`config.mk`:
```
export PLATFORM = ihp-sg13g2
export DESIGN_NAME = pipeline_hazard_ctrl_flat
export DESIGN_NICKNAME = d
export VERILOG_FILES = /design/src/rtl/pipeline_hazard_ctrl_if.sv /design/src/rtl/pipeline_hazard_ctrl.sv /design/src/flat_wrapper.sv
export SDC_FILE = /design/constraint.sdc
export NUM_CORES = 1
export LEC_CHECK = 0
export CAP_MARGIN = 15
export CORE_ASPECT_RATIO = 0.8
export CORE_UTILIZATION = 25
export CTS_CLUSTER_SIZE = 5
export DETAILED_ROUTE_END_ITERATION = 6
export DONT_BUFFER_PORTS = 1
export MAX_ROUTING_LAYER = Metal4
export PLACE_DENSITY = 0.4
export SETUP_SLACK_MARGIN = 0.15
export SKIP_CTS_REPAIR_TIMING = 1
export SLEW_MARGIN = 40
export SYNTH_ARGS = -nofsm -noshare
export SYNTH_HDL_FRONTEND = slang
export SYNTH_SLANG_ARGS = --single-unit
```
`constraint.sdc`:
```
create_clock -name clk -period 1.15 [get_ports clk]
set_input_delay 0.1725 -clock clk [delete_from_list [all_inputs] [get_ports clk]]
set_output_delay 0.1725 -clock clk [all_outputs]
set_load 0.02 [all_outputs]
```
`src/rtl/pipeline_hazard_ctrl_if.sv`:
```
// pipeline_hazard_ctrl_if: pipeline control bits in, stall/flush/forward controls out.
interface pipeline_hazard_ctrl_if #(
    parameter int REG_ADDR_WIDTH = 5,
    parameter int CNT_WIDTH      = 32
);
    logic                      id_valid;
    logic [REG_ADDR_WIDTH-1:0] id_rs1_addr;
    logic [REG_ADDR_WIDTH-1:0] id_rs2_addr;
    logic                      id_rs1_used;
    logic                      id_rs2_used;
    logic                      ex_valid;
    logic [REG_ADDR_WIDTH-1:0] ex_rs1_addr;
    logic [REG_ADDR_WIDTH-1:0] ex_rs2_addr;
    logic [REG_ADDR_WIDTH-1:0] ex_rd_addr;
    logic                      ex_wb_en;
    logic                      ex_is_load;
    logic                      ex_redirect;
    logic                      mem_valid;
    logic                      mem_wb_en;
    logic                      mem_is_load;
    logic [REG_ADDR_WIDTH-1:0] mem_rd_addr;
    logic                      mem_req;
    logic                      mem_ack;
    logic                      wb_valid;
    logic                      wb_wb_en;
    logic [REG_ADDR_WIDTH-1:0] wb_rd_addr;
    logic                      stall_if;
    logic                      stall_id;
    logic                      stall_ex;
    logic                      stall_mem;
    logic                      bubble_ex;
    logic                      bubble_wb;
    logic                      flush_if;
    logic                      flush_id;
    logic [1:0]                fwd_rs1_sel;
    logic [1:0]                fwd_rs2_sel;
    logic                      mem_fault;
    logic [CNT_WIDTH-1:0]      stall_cycles;

    modport master (
        output id_valid, id_rs1_addr, id_rs2_addr, id_rs1_used, id_rs2_used,
               ex_valid, ex_rs1_addr, ex_rs2_addr, ex_rd_addr, ex_wb_en, ex_is_load, ex_redirect,
               mem_valid, mem_wb_en, mem_is_load, mem_rd_addr, mem_req, mem_ack,
               wb_valid, wb_wb_en, wb_rd_addr,
        input  stall_if, stall_id, stall_ex, stall_mem, bubble_ex, bubble_wb,
               flush_if, flush_id, fwd_rs1_sel, fwd_rs2_sel, mem_fault, stall_cycles
    );

    modport slave (
        input  id_valid, id_rs1_addr, id_rs2_addr, id_rs1_used, id_rs2_used,
               ex_valid, ex_rs1_addr, ex_rs2_addr, ex_rd_addr, ex_wb_en, ex_is_load, ex_redirect,
               mem_valid, mem_wb_en, mem_is_load, mem_rd_addr, mem_req, mem_ack,
               wb_valid, wb_wb_en, wb_rd_addr,
        output stall_if, stall_id, stall_ex, stall_mem, bubble_ex, bubble_wb,
               flush_if, flush_id, fwd_rs1_sel, fwd_rs2_sel, mem_fault, stall_cycles
    );
endinterface

```
`src/rtl/pipeline_hazard_ctrl.sv`:
```
// pipeline_hazard_ctrl: 5-stage pipe hazard detection, forwarding and memory/redirect sequencing.
module pipeline_hazard_ctrl #(
    parameter int REG_ADDR_WIDTH  = 5,
    parameter int REDIRECT_CYCLES = 1,
    parameter int MEM_TIMEOUT     = 256,
    parameter int CNT_WIDTH       = 32
) (
    input logic                  clk,
    input logic                  rst,
    pipeline_hazard_ctrl_if.slave bus
);
    localparam int TW = $clog2(MEM_TIMEOUT);

    typedef enum logic [1:0] {RUN, MEM_WAIT, REDIRECT} state_e;

    state_e               state_q, state_d;
    logic [3:0]           rcnt_q, rcnt_d;
    logic [TW-1:0]        tmo_q, tmo_d;
    logic [CNT_WIDTH-1:0] stall_cycles_q;

    logic mem_fwd_ok, wb_fwd_ok;
    logic in_wait, tmo_hit, mem_start, mem_stall, fault;
    logic redirect_take, load_use, lu_stall;

    assign mem_fwd_ok = bus.mem_valid && bus.mem_wb_en && !bus.mem_is_load && bus.mem_rd_addr != '0;
    assign wb_fwd_ok  = bus.wb_valid && bus.wb_wb_en && bus.wb_rd_addr != '0;

    // A load result only exists after MEM, so only WB may forward it
    assign bus.fwd_rs1_sel = rst ? 2'b00
                           : (mem_fwd_ok && bus.mem_rd_addr == bus.ex_rs1_addr) ? 2'b01
                           : (wb_fwd_ok && bus.wb_rd_addr == bus.ex_rs1_addr)   ? 2'b10 : 2'b00;
    assign bus.fwd_rs2_sel = rst ? 2'b00
                           : (mem_fwd_ok && bus.mem_rd_addr == bus.ex_rs2_addr) ? 2'b01
                           : (wb_fwd_ok && bus.wb_rd_addr == bus.ex_rs2_addr)   ? 2'b10 : 2'b00;

    assign in_wait   = state_q == MEM_WAIT;
    assign tmo_hit   = tmo_q == TW'(MEM_TIMEOUT - 1);
    assign mem_start = !in_wait && bus.mem_valid && bus.mem_req && !bus.mem_ack;
    assign mem_stall = mem_start || (in_wait && !bus.mem_ack && !tmo_hit);
    assign fault     = in_wait && !bus.mem_ack && tmo_hit;

    // EX is frozen under a memory stall, so the redirect is re-presented on release
    assign redirect_take = bus.ex_valid && bus.ex_redirect && !mem_stall;

    assign load_use = bus.ex_valid && bus.ex_is_load && bus.ex_wb_en && bus.ex_rd_addr != '0 &&
                      bus.id_valid &&
                      ((bus.id_rs1_used && bus.id_rs1_addr == bus.ex_rd_addr) ||
                       (bus.id_rs2_used && bus.id_rs2_addr == bus.ex_rd_addr));
    assign lu_stall = load_use && !mem_stall && !redirect_take;

    assign bus.stall_if     = !rst && (mem_stall || lu_stall);
    assign bus.stall_id     = !rst && (mem_stall || lu_stall);
    assign bus.stall_ex     = !rst && mem_stall;
    assign bus.stall_mem    = !rst && mem_stall;
    assign bus.bubble_ex    = !rst && lu_stall;
    assign bus.bubble_wb    = !rst && (mem_stall || fault);
    assign bus.mem_fault    = !rst && fault;
    assign bus.flush_id     = rst || redirect_take;
    assign bus.flush_if     = rst || redirect_take || rcnt_q != '0;
    assign bus.stall_cycles = stall_cycles_q;

    // Redirect drain counter keeps running even if a memory stall interrupts it
    always_comb begin
        rcnt_d  = redirect_take ? 4'(REDIRECT_CYCLES) : (rcnt_q != '0) ? rcnt_q - 4'd1 : 4'd0;
        tmo_d   = mem_start ? '0 : in_wait ? tmo_q + TW'(1) : tmo_q;
        state_d = mem_start                                    ? MEM_WAIT
                : (in_wait && !bus.mem_ack && !tmo_hit)        ? MEM_WAIT
                : (rcnt_d != '0)                               ? REDIRECT : RUN;
    end

    always_ff @(posedge clk) begin
        if (rst) begin
            state_q        <= RUN;
            rcnt_q         <= '0;
            tmo_q          <= '0;
            stall_cycles_q <= '0;
        end else begin
            state_q        <= state_d;
            rcnt_q         <= rcnt_d;
            tmo_q          <= tmo_d;
            stall_cycles_q <= stall_cycles_q + CNT_WIDTH'(bus.stall_if);
        end
    end
endmodule

```
`src/flat_wrapper.sv`:
```
// flat-port wrapper written by rule: the top's interface ports become plain ports
module pipeline_hazard_ctrl_flat 
#(
    parameter int REG_ADDR_WIDTH  = 5,
    parameter int REDIRECT_CYCLES = 1,
    parameter int MEM_TIMEOUT     = 256,
    parameter int CNT_WIDTH       = 32
)
  (clk, rst, bus_id_valid, bus_id_rs1_addr, bus_id_rs2_addr, bus_id_rs1_used, bus_id_rs2_used, bus_ex_valid, bus_ex_rs1_addr, bus_ex_rs2_addr, bus_ex_rd_addr, bus_ex_wb_en, bus_ex_is_load, bus_ex_redirect, bus_mem_valid, bus_mem_wb_en, bus_mem_is_load, bus_mem_rd_addr, bus_mem_req, bus_mem_ack, bus_wb_valid, bus_wb_wb_en, bus_wb_rd_addr, bus_stall_if, bus_stall_id, bus_stall_ex, bus_stall_mem, bus_bubble_ex, bus_bubble_wb, bus_flush_if, bus_flush_id, bus_fwd_rs1_sel, bus_fwd_rs2_sel, bus_mem_fault, bus_stall_cycles);
  pipeline_hazard_ctrl_if #(.REG_ADDR_WIDTH(REG_ADDR_WIDTH), .CNT_WIDTH(CNT_WIDTH)) bus_i ();
  input logic clk;
  input logic rst;
  input wire logic [$bits(bus_i.id_valid)-1:0] bus_id_valid;
  input wire logic [$bits(bus_i.id_rs1_addr)-1:0] bus_id_rs1_addr;
  input wire logic [$bits(bus_i.id_rs2_addr)-1:0] bus_id_rs2_addr;
  input wire logic [$bits(bus_i.id_rs1_used)-1:0] bus_id_rs1_used;
  input wire logic [$bits(bus_i.id_rs2_used)-1:0] bus_id_rs2_used;
  input wire logic [$bits(bus_i.ex_valid)-1:0] bus_ex_valid;
  input wire logic [$bits(bus_i.ex_rs1_addr)-1:0] bus_ex_rs1_addr;
  input wire logic [$bits(bus_i.ex_rs2_addr)-1:0] bus_ex_rs2_addr;
  input wire logic [$bits(bus_i.ex_rd_addr)-1:0] bus_ex_rd_addr;
  input wire logic [$bits(bus_i.ex_wb_en)-1:0] bus_ex_wb_en;
  input wire logic [$bits(bus_i.ex_is_load)-1:0] bus_ex_is_load;
  input wire logic [$bits(bus_i.ex_redirect)-1:0] bus_ex_redirect;
  input wire logic [$bits(bus_i.mem_valid)-1:0] bus_mem_valid;
  input wire logic [$bits(bus_i.mem_wb_en)-1:0] bus_mem_wb_en;
  input wire logic [$bits(bus_i.mem_is_load)-1:0] bus_mem_is_load;
  input wire logic [$bits(bus_i.mem_rd_addr)-1:0] bus_mem_rd_addr;
  input wire logic [$bits(bus_i.mem_req)-1:0] bus_mem_req;
  input wire logic [$bits(bus_i.mem_ack)-1:0] bus_mem_ack;
  input wire logic [$bits(bus_i.wb_valid)-1:0] bus_wb_valid;
  input wire logic [$bits(bus_i.wb_wb_en)-1:0] bus_wb_wb_en;
  input wire logic [$bits(bus_i.wb_rd_addr)-1:0] bus_wb_rd_addr;
  output wire logic [$bits(bus_i.stall_if)-1:0] bus_stall_if;
  output wire logic [$bits(bus_i.stall_id)-1:0] bus_stall_id;
  output wire logic [$bits(bus_i.stall_ex)-1:0] bus_stall_ex;
  output wire logic [$bits(bus_i.stall_mem)-1:0] bus_stall_mem;
  output wire logic [$bits(bus_i.bubble_ex)-1:0] bus_bubble_ex;
  output wire logic [$bits(bus_i.bubble_wb)-1:0] bus_bubble_wb;
  output wire logic [$bits(bus_i.flush_if)-1:0] bus_flush_if;
  output wire logic [$bits(bus_i.flush_id)-1:0] bus_flush_id;
  output wire logic [$bits(bus_i.fwd_rs1_sel)-1:0] bus_fwd_rs1_sel;
  output wire logic [$bits(bus_i.fwd_rs2_sel)-1:0] bus_fwd_rs2_sel;
  output wire logic [$bits(bus_i.mem_fault)-1:0] bus_mem_fault;
  output wire logic [$bits(bus_i.stall_cycles)-1:0] bus_stall_cycles;
  assign bus_i.id_valid = bus_id_valid;
  assign bus_i.id_rs1_addr = bus_id_rs1_addr;
  assign bus_i.id_rs2_addr = bus_id_rs2_addr;
  assign bus_i.id_rs1_used = bus_id_rs1_used;
  assign bus_i.id_rs2_used = bus_id_rs2_used;
  assign bus_i.ex_valid = bus_ex_valid;
  assign bus_i.ex_rs1_addr = bus_ex_rs1_addr;
  assign bus_i.ex_rs2_addr = bus_ex_rs2_addr;
  assign bus_i.ex_rd_addr = bus_ex_rd_addr;
  assign bus_i.ex_wb_en = bus_ex_wb_en;
  assign bus_i.ex_is_load = bus_ex_is_load;
  assign bus_i.ex_redirect = bus_ex_redirect;
  assign bus_i.mem_valid = bus_mem_valid;
  assign bus_i.mem_wb_en = bus_mem_wb_en;
  assign bus_i.mem_is_load = bus_mem_is_load;
  assign bus_i.mem_rd_addr = bus_mem_rd_addr;
  assign bus_i.mem_req = bus_mem_req;
  assign bus_i.mem_ack = bus_mem_ack;
  assign bus_i.wb_valid = bus_wb_valid;
  assign bus_i.wb_wb_en = bus_wb_wb_en;
  assign bus_i.wb_rd_addr = bus_wb_rd_addr;
  assign bus_stall_if = bus_i.stall_if;
  assign bus_stall_id = bus_i.stall_id;
  assign bus_stall_ex = bus_i.stall_ex;
  assign bus_stall_mem = bus_i.stall_mem;
  assign bus_bubble_ex = bus_i.bubble_ex;
  assign bus_bubble_wb = bus_i.bubble_wb;
  assign bus_flush_if = bus_i.flush_if;
  assign bus_flush_id = bus_i.flush_id;
  assign bus_fwd_rs1_sel = bus_i.fwd_rs1_sel;
  assign bus_fwd_rs2_sel = bus_i.fwd_rs2_sel;
  assign bus_mem_fault = bus_i.mem_fault;
  assign bus_stall_cycles = bus_i.stall_cycles;
  pipeline_hazard_ctrl #(.REG_ADDR_WIDTH(REG_ADDR_WIDTH), .REDIRECT_CYCLES(REDIRECT_CYCLES), .MEM_TIMEOUT(MEM_TIMEOUT), .CNT_WIDTH(CNT_WIDTH)) u_core (.clk(clk), .rst(rst), .bus(bus_i));
endmodule
```
# Word level (Yosys, flattened, before mapping)
# Index checks and enable logic that the tools add are counted.
dict set report totals {
  romBits 0
  memories 0
  out_inout_bits 45
  register_bits 46
  in_bits 51
  mem_bits_rw 0
  latchBits 0
}
dict set report op_classes {
  n_div 0
  n_addsub 3
  multipliers 0
  mux 11
  n_lt_le_gt_ge 0
  n_shift 0
  n_reduce_logical 51
  bitwise_logic 0
  eq_ne 8
}
# operator count
set ops {}
lappend ops {{32-bit by 1-bit adder with 32-bit output} 1}
lappend ops {{1-bit logical AND} 31}
lappend ops {{5-bit equality test} 6}
lappend ops {{5-bit nonzero test} 3}
lappend ops {{2-bit 2-to-1 mux} 7}
lappend ops {{8-bit by 1-bit adder with 8-bit output (second input constant)} 1}
lappend ops {{8-bit equality test (second input constant)} 1}
lappend ops {{4-bit 2-to-1 mux} 2}
lappend ops {{4-bit nonzero test} 2}
lappend ops {{1-bit zero test} 7}
lappend ops {{1-bit logical OR} 6}
lappend ops {{4-bit by 1-bit subtractor with 4-bit output (second input constant)} 1}
lappend ops {{3-bit OR reduction} 1}
lappend ops {{2-bit by 1-bit equality test with 1-bit output (second input constant)} 1}
lappend ops {{1-bit 2-to-1 mux} 2}
lappend ops {{2-bit OR reduction} 1}

# Longest topological paths before layout
dict set report logic_depth {
  word_depth 13
  depth_mapped 8
  depth_no_buf 6
}

# Worst setup path before layout
# No wires, ideal clock.
dict set report synth_timing {
  path_kind {reg2out}
  start {reg u_core.state_q[1]}
  end {out bus_bubble_ex}
  slack_ns -0.224
  t_arrival_ns 1.201
  stages_incl_launch_ff 7
  path_buffers 0
  cell_sequence {dfrbpq_1 nand2b_1 and2_1 nor3_2 or2_1 nand2b_1 nor3_1}
}
dict set report synth_between {
  elab_chain_len 11
  elab_cells_between_ends 14
  classes_between {1 x eq/ne; 13 x reduce/logical}
}
# element line_no
set synth_rtl {}
lappend synth_rtl {{start, declared} pipeline_hazard_ctrl.sv:16} ;# state_e state_q, state_d;
lappend synth_rtl {{start signal, assigned} pipeline_hazard_ctrl.sv:78} ;# state_q <= state_d;
lappend synth_rtl {{2-bit by 1-bit equality test with 1-bit output (*)} pipeline_hazard_ctrl.sv:36} ;# assign in_wait = state_q == MEM_WAIT;
lappend synth_rtl {{1-bit zero test} pipeline_hazard_ctrl.sv:38} ;# assign mem_start = !in_wait && bus.mem_valid && bus.mem_req && !bus.mem_ack;
lappend synth_rtl {{1-bit logical AND (3 in series)} pipeline_hazard_ctrl.sv:38}
lappend synth_rtl {{1-bit logical OR (*)} pipeline_hazard_ctrl.sv:39} ;# assign mem_stall = mem_start || (in_wait && !bus.mem_ack && !tmo_hit);
lappend synth_rtl {{1-bit zero test (*)} {pipeline_hazard_ctrl.sv:43, pipeline_hazard_ctrl.sv:49}}
lappend synth_rtl {{1-bit logical AND} pipeline_hazard_ctrl.sv:43} ;# assign redirect_take = bus.ex_valid && bus.ex_redirect && !mem_stall;
lappend synth_rtl {{1-bit zero test} pipeline_hazard_ctrl.sv:49} ;# assign lu_stall = load_use && !mem_stall && !redirect_take;
lappend synth_rtl {{1-bit logical AND (*)} pipeline_hazard_ctrl.sv:49}
lappend synth_rtl {{1-bit logical AND (*)} pipeline_hazard_ctrl.sv:55} ;# assign bus.bubble_ex = !rst && lu_stall;
lappend synth_rtl {{end, declared} flat_wrapper.sv:38} ;# output wire logic [$bits(bus_i.bubble_ex)-1:0] bus_bubble_ex;
# Every way passes the cells marked *; elsewhere a longest branch is shown, timed or not.

# Worst setup path in the final report
dict set report layout_timing {
  start {reg u_core.tmo_q[3]}
  end {out bus_bubble_wb}
}
dict set report layout_between {
  elab_chain_len 6
  elab_cells_between_ends 7
  classes_between {1 x eq/ne; 6 x reduce/logical}
}
# element line_no
set layout_rtl {}
lappend layout_rtl {{start, declared} pipeline_hazard_ctrl.sv:18} ;# logic [TW-1:0] tmo_q, tmo_d;
lappend layout_rtl {{start signal, assigned} pipeline_hazard_ctrl.sv:80} ;# tmo_q <= tmo_d;
lappend layout_rtl {{8-bit equality test (*)} pipeline_hazard_ctrl.sv:37} ;# assign tmo_hit = tmo_q == TW'(MEM_TIMEOUT - 1);
lappend layout_rtl {{1-bit zero test} pipeline_hazard_ctrl.sv:39}
lappend layout_rtl {{1-bit logical AND} pipeline_hazard_ctrl.sv:39}
lappend layout_rtl {{1-bit logical OR} pipeline_hazard_ctrl.sv:39}
lappend layout_rtl {{1-bit logical OR (*)} pipeline_hazard_ctrl.sv:56} ;# assign bus.bubble_wb = !rst && (mem_stall || fault);
lappend layout_rtl {{1-bit logical AND (*)} pipeline_hazard_ctrl.sv:56}
lappend layout_rtl {{end, declared} flat_wrapper.sv:39} ;# output wire logic [$bits(bus_i.bubble_wb)-1:0] bus_bubble_wb;
# Marked as above.

==> results_dict.tcl <==
set metrics [dict create \
    hold_path.class "input port to flip-flop" \
    r2r_end "u_core.bus.stall_cycles[28]$_SDFF_PP0_" \
    power.share.clock_pct 31.2 \
    antenna_cells 0 \
    synth-compound-area-share_pct 4.74 \
    setup.reg_to_reg.worst_slack_ns -0.17 \
    ctsHtreeMaxLevel 3 \
    wirelength_mm 12.0 \
    period_share_pct 115 \
    p_leak_nw 911 \
    drc 0 \
    yosysWarnings 1 \
    drtIter0Drc 108 \
    dr.pass1.iters 4 \
    grtUsageTotal_pct 6.71 \
    fmaxAchievable_mhz 755 \
    place.gp.congestion 0.741 \
    ant_nets 0 \
    root_buffer "buf_8" \
    syn-cell-area_sq_um 5470 \
    placed_cell_area_sq_um 6450 \
    reg2reg_from "u_core.state_q[1]$_SDFF_PP0_" \
    ys_ff_latch 46 \
    place_hpwl_mm 9.69 \
    p_total_mw 3.43 \
    drv_fanout 0 \
    hold_viol_final 0 \
    violations "negative setup slack" \
    io_buffers 0 \
    start_kind "flip-flop" \
    rr_worst_depth 9 \
    layout_min_cycle_time_ns 1.32 \
    multi_input_area_sq_um 3090 \
    clk_pin_slew_ns 0.03 \
    die-area_sq_um 33500 \
    post_drt_wl_per_cell_um 24.4 \
    cts_buffer_depth 2 \
    area_growth_pct 26.3 \
    finalInstanceArea_sq_um 6910 \
    vias 2641 \
    finalClockSkew_ns 0.00447 \
    finalSetupViolations 43 \
    p_sw_uw 533 \
    core_area_sq_um 21200 \
    min-delay-start "rst" \
    pre_cts_slack_ns -0.249 \
    arrival_ns 1.15 \
    vias_per_cell 5.38 \
    powerDensity_nw_per_um2 497 \
    cp_max_fo 4 \
    p_seq_share_pct 63.5 \
    synth_comb_area_leader "simple AND/OR/NAND/NOR gates" \
    final_common_cell "buf_1" \
    syn_inst 351 \
    antenna_found_initial 0 \
    grt_max_degree 68 \
    io_pins 96 \
    nets 537 \
    fp-row-count 34 \
    hold_depth 1 \
    cap_violations 0 \
    seqCellArea_sq_um 2280 \
    synth_simple_gate_area_share_pct 31.3 \
    comb_power_share_pct 5.2 \
    synthMuxAreaShare_pct 8.29 \
    status "finished, violations left" \
    nFillCells 1442 \
    fin_ws_ns -0.175 \
    end_kind "output port" \
    rsz0062_at_grt "true" \
    syn_area_per_cell_sq_um 15.6 \
    fin_util_pct 32.7 \
    route.metal4.wl_um 66 \
    yosysSeqAreaShare_pct 41.2 \
    n_tap_cell 0 \
    die_h_um 167 \
    layout_common_cells "buf_1 (81), tiehi (46), nor2_1 (44)" \
    fin_setup_tns_ns -4.59 \
    switching_share_pct 15.5 \
    cts_sinks 46 \
    grt_pass1_wl_mm 18.6 \
    grt_pass1_vias 2831 \
    cts_tree "built" \
    overflow 0 \
    peakVddDrop_mv 5.40 \
    crit_type "flip-flop to output port" \
    slew_headroom_pct 91.1 \
    synthXorXnorAreaFrac_pct 10.4 \
    die_x_um 200 \
    wl_metal2_mm 6.25 \
    power.internal_mw 2.90 \
    tightest_slew_ns 0.222 \
    clock_latency_ns 0.17 \
    numCtsBuffers 9 \
    drive_above_1_share_pct 14.5 \
    hold_end "u_core.rcnt_q[0]$_SDFF_PP0_" \
    slew_violations 0 \
    crit_required_ns 0.98 \
    start_util_pct 25.8 \
    synth_cell_types 32 \
    wl_metal3_mm 5.68 \
]
-- through the flow --
step / hold WS [ns] / instances
after floorplan: 0.285 / 396
after global placement: 0.253 / 464
after detailed placement: 0.255 / 464
after CTS: 0.0686 / 480
after global routing: 0.0728 / 491
final: 0.0596 / 491
-- worst max path at each step --
stage | start | end | depth (start not counted)
after floorplan | u_core.state_q[1]$_SDFF_PP0_ | bus_flush_if | 6
after global placement | bus_ex_rd_addr[2] | u_core.bus.stall_cycles[14]$_SDFF_PP0_ | 8
after detailed placement | bus_ex_rd_addr[2] | u_core.bus.stall_cycles[14]$_SDFF_PP0_ | 8
after CTS | u_core.state_q[1]$_SDFF_PP0_ | bus_stall_mem | 7
after global routing | u_core.state_q[1]$_SDFF_PP0_ | bus_bubble_wb | 7
final | u_core.tmo_q[3]$_SDFFE_PP0P_ | bus_bubble_wb | 7
-- logic make-up after synthesis --
family          count (synthesis)
buf+inv                        29
simple gates                  186
compound gates                 25
flops                          46
mux                            25
xor+xnor                       39
other cells                     1
-- power groups by stage --
| stage | logic [mW] | registers (mW) | clock network [mW] |
|---|---|---|---|
| 2_1_floorplan | 0.141 | 2.20 | 0 |
| 3_3_place_gp | 0.157 | 2.20 | 0 |
| 3_5_place_dp | 0.160 | 2.20 | 0 |
| 4_1_cts | 0.160 | 2.18 | 1.13 |
| 5_1_grt | 0.200 | 2.18 | 1.20 |
| 6_report | 0.180 | 2.18 | 1.07 |
-- registers in the layout, indices dropped and copies added, names as in the netlist --
name and cells:
u_core.bus.stall_cycles 32, u_core.state_q 2, u_core.rcnt_q 4, u_core.tmo_q 8
-- area by class of cell --
class | count | share of cell area, %
flip-flops and latches | 46 | 33.0
inverters | 12 | 0.945
clock inverters | 2 | 0.158
multi-input cells | 275 | 44.8
clock buffers | 14 | 3.60
tie cells | 46 | 4.83
repair buffers | 96 | 12.7
-- per-layer routing --
metal	part of all wire [%]	global-route usage, %
Metal4	0.55	0
Metal5	0	-
Metal2	52	10.9
Metal3	47	8.74
-- cell usage after synthesis (all sizes together) --
cell / number / area (sq um)
buf: 17 / 151
dfrbpq: 46 / 2250
nand3b: 4 / 50.8
nor4: 8 / 109
nand2: 15 / 109
or3: 1 / 12.7
nand3: 20 / 181
a21o: 4 / 50.8
a22oi: 1 / 10.8
inv: 12 / 65.3
a221oi: 3 / 43.5
nor2: 47 / 345
a21oi: 12 / 109
xnor2: 13 / 189
or2: 5 / 45.4
and2: 5 / 45.4
and3: 4 / 50.8
nand4: 22 / 240
nand2b: 5 / 45.4
mux2: 25 / 454
and4: 2 / 29.0
xor2: 26 / 377
tiehi: 1 / 7.26
nor2b: 32 / 290
o21ai: 5 / 45.4
nor3: 16 / 160
-- worst max-delay path, stage by stage, from the launching register on --
cell and delay, ns:
dfrbpq_1 0.18, nand4_1 0.16, buf_2 0.12, nor3_2 0.10, nor3_2 0.07, buf_2 0.09
nor2b_2 0.10, or2_1 0.16
Power figures use the tool's default switching activity.
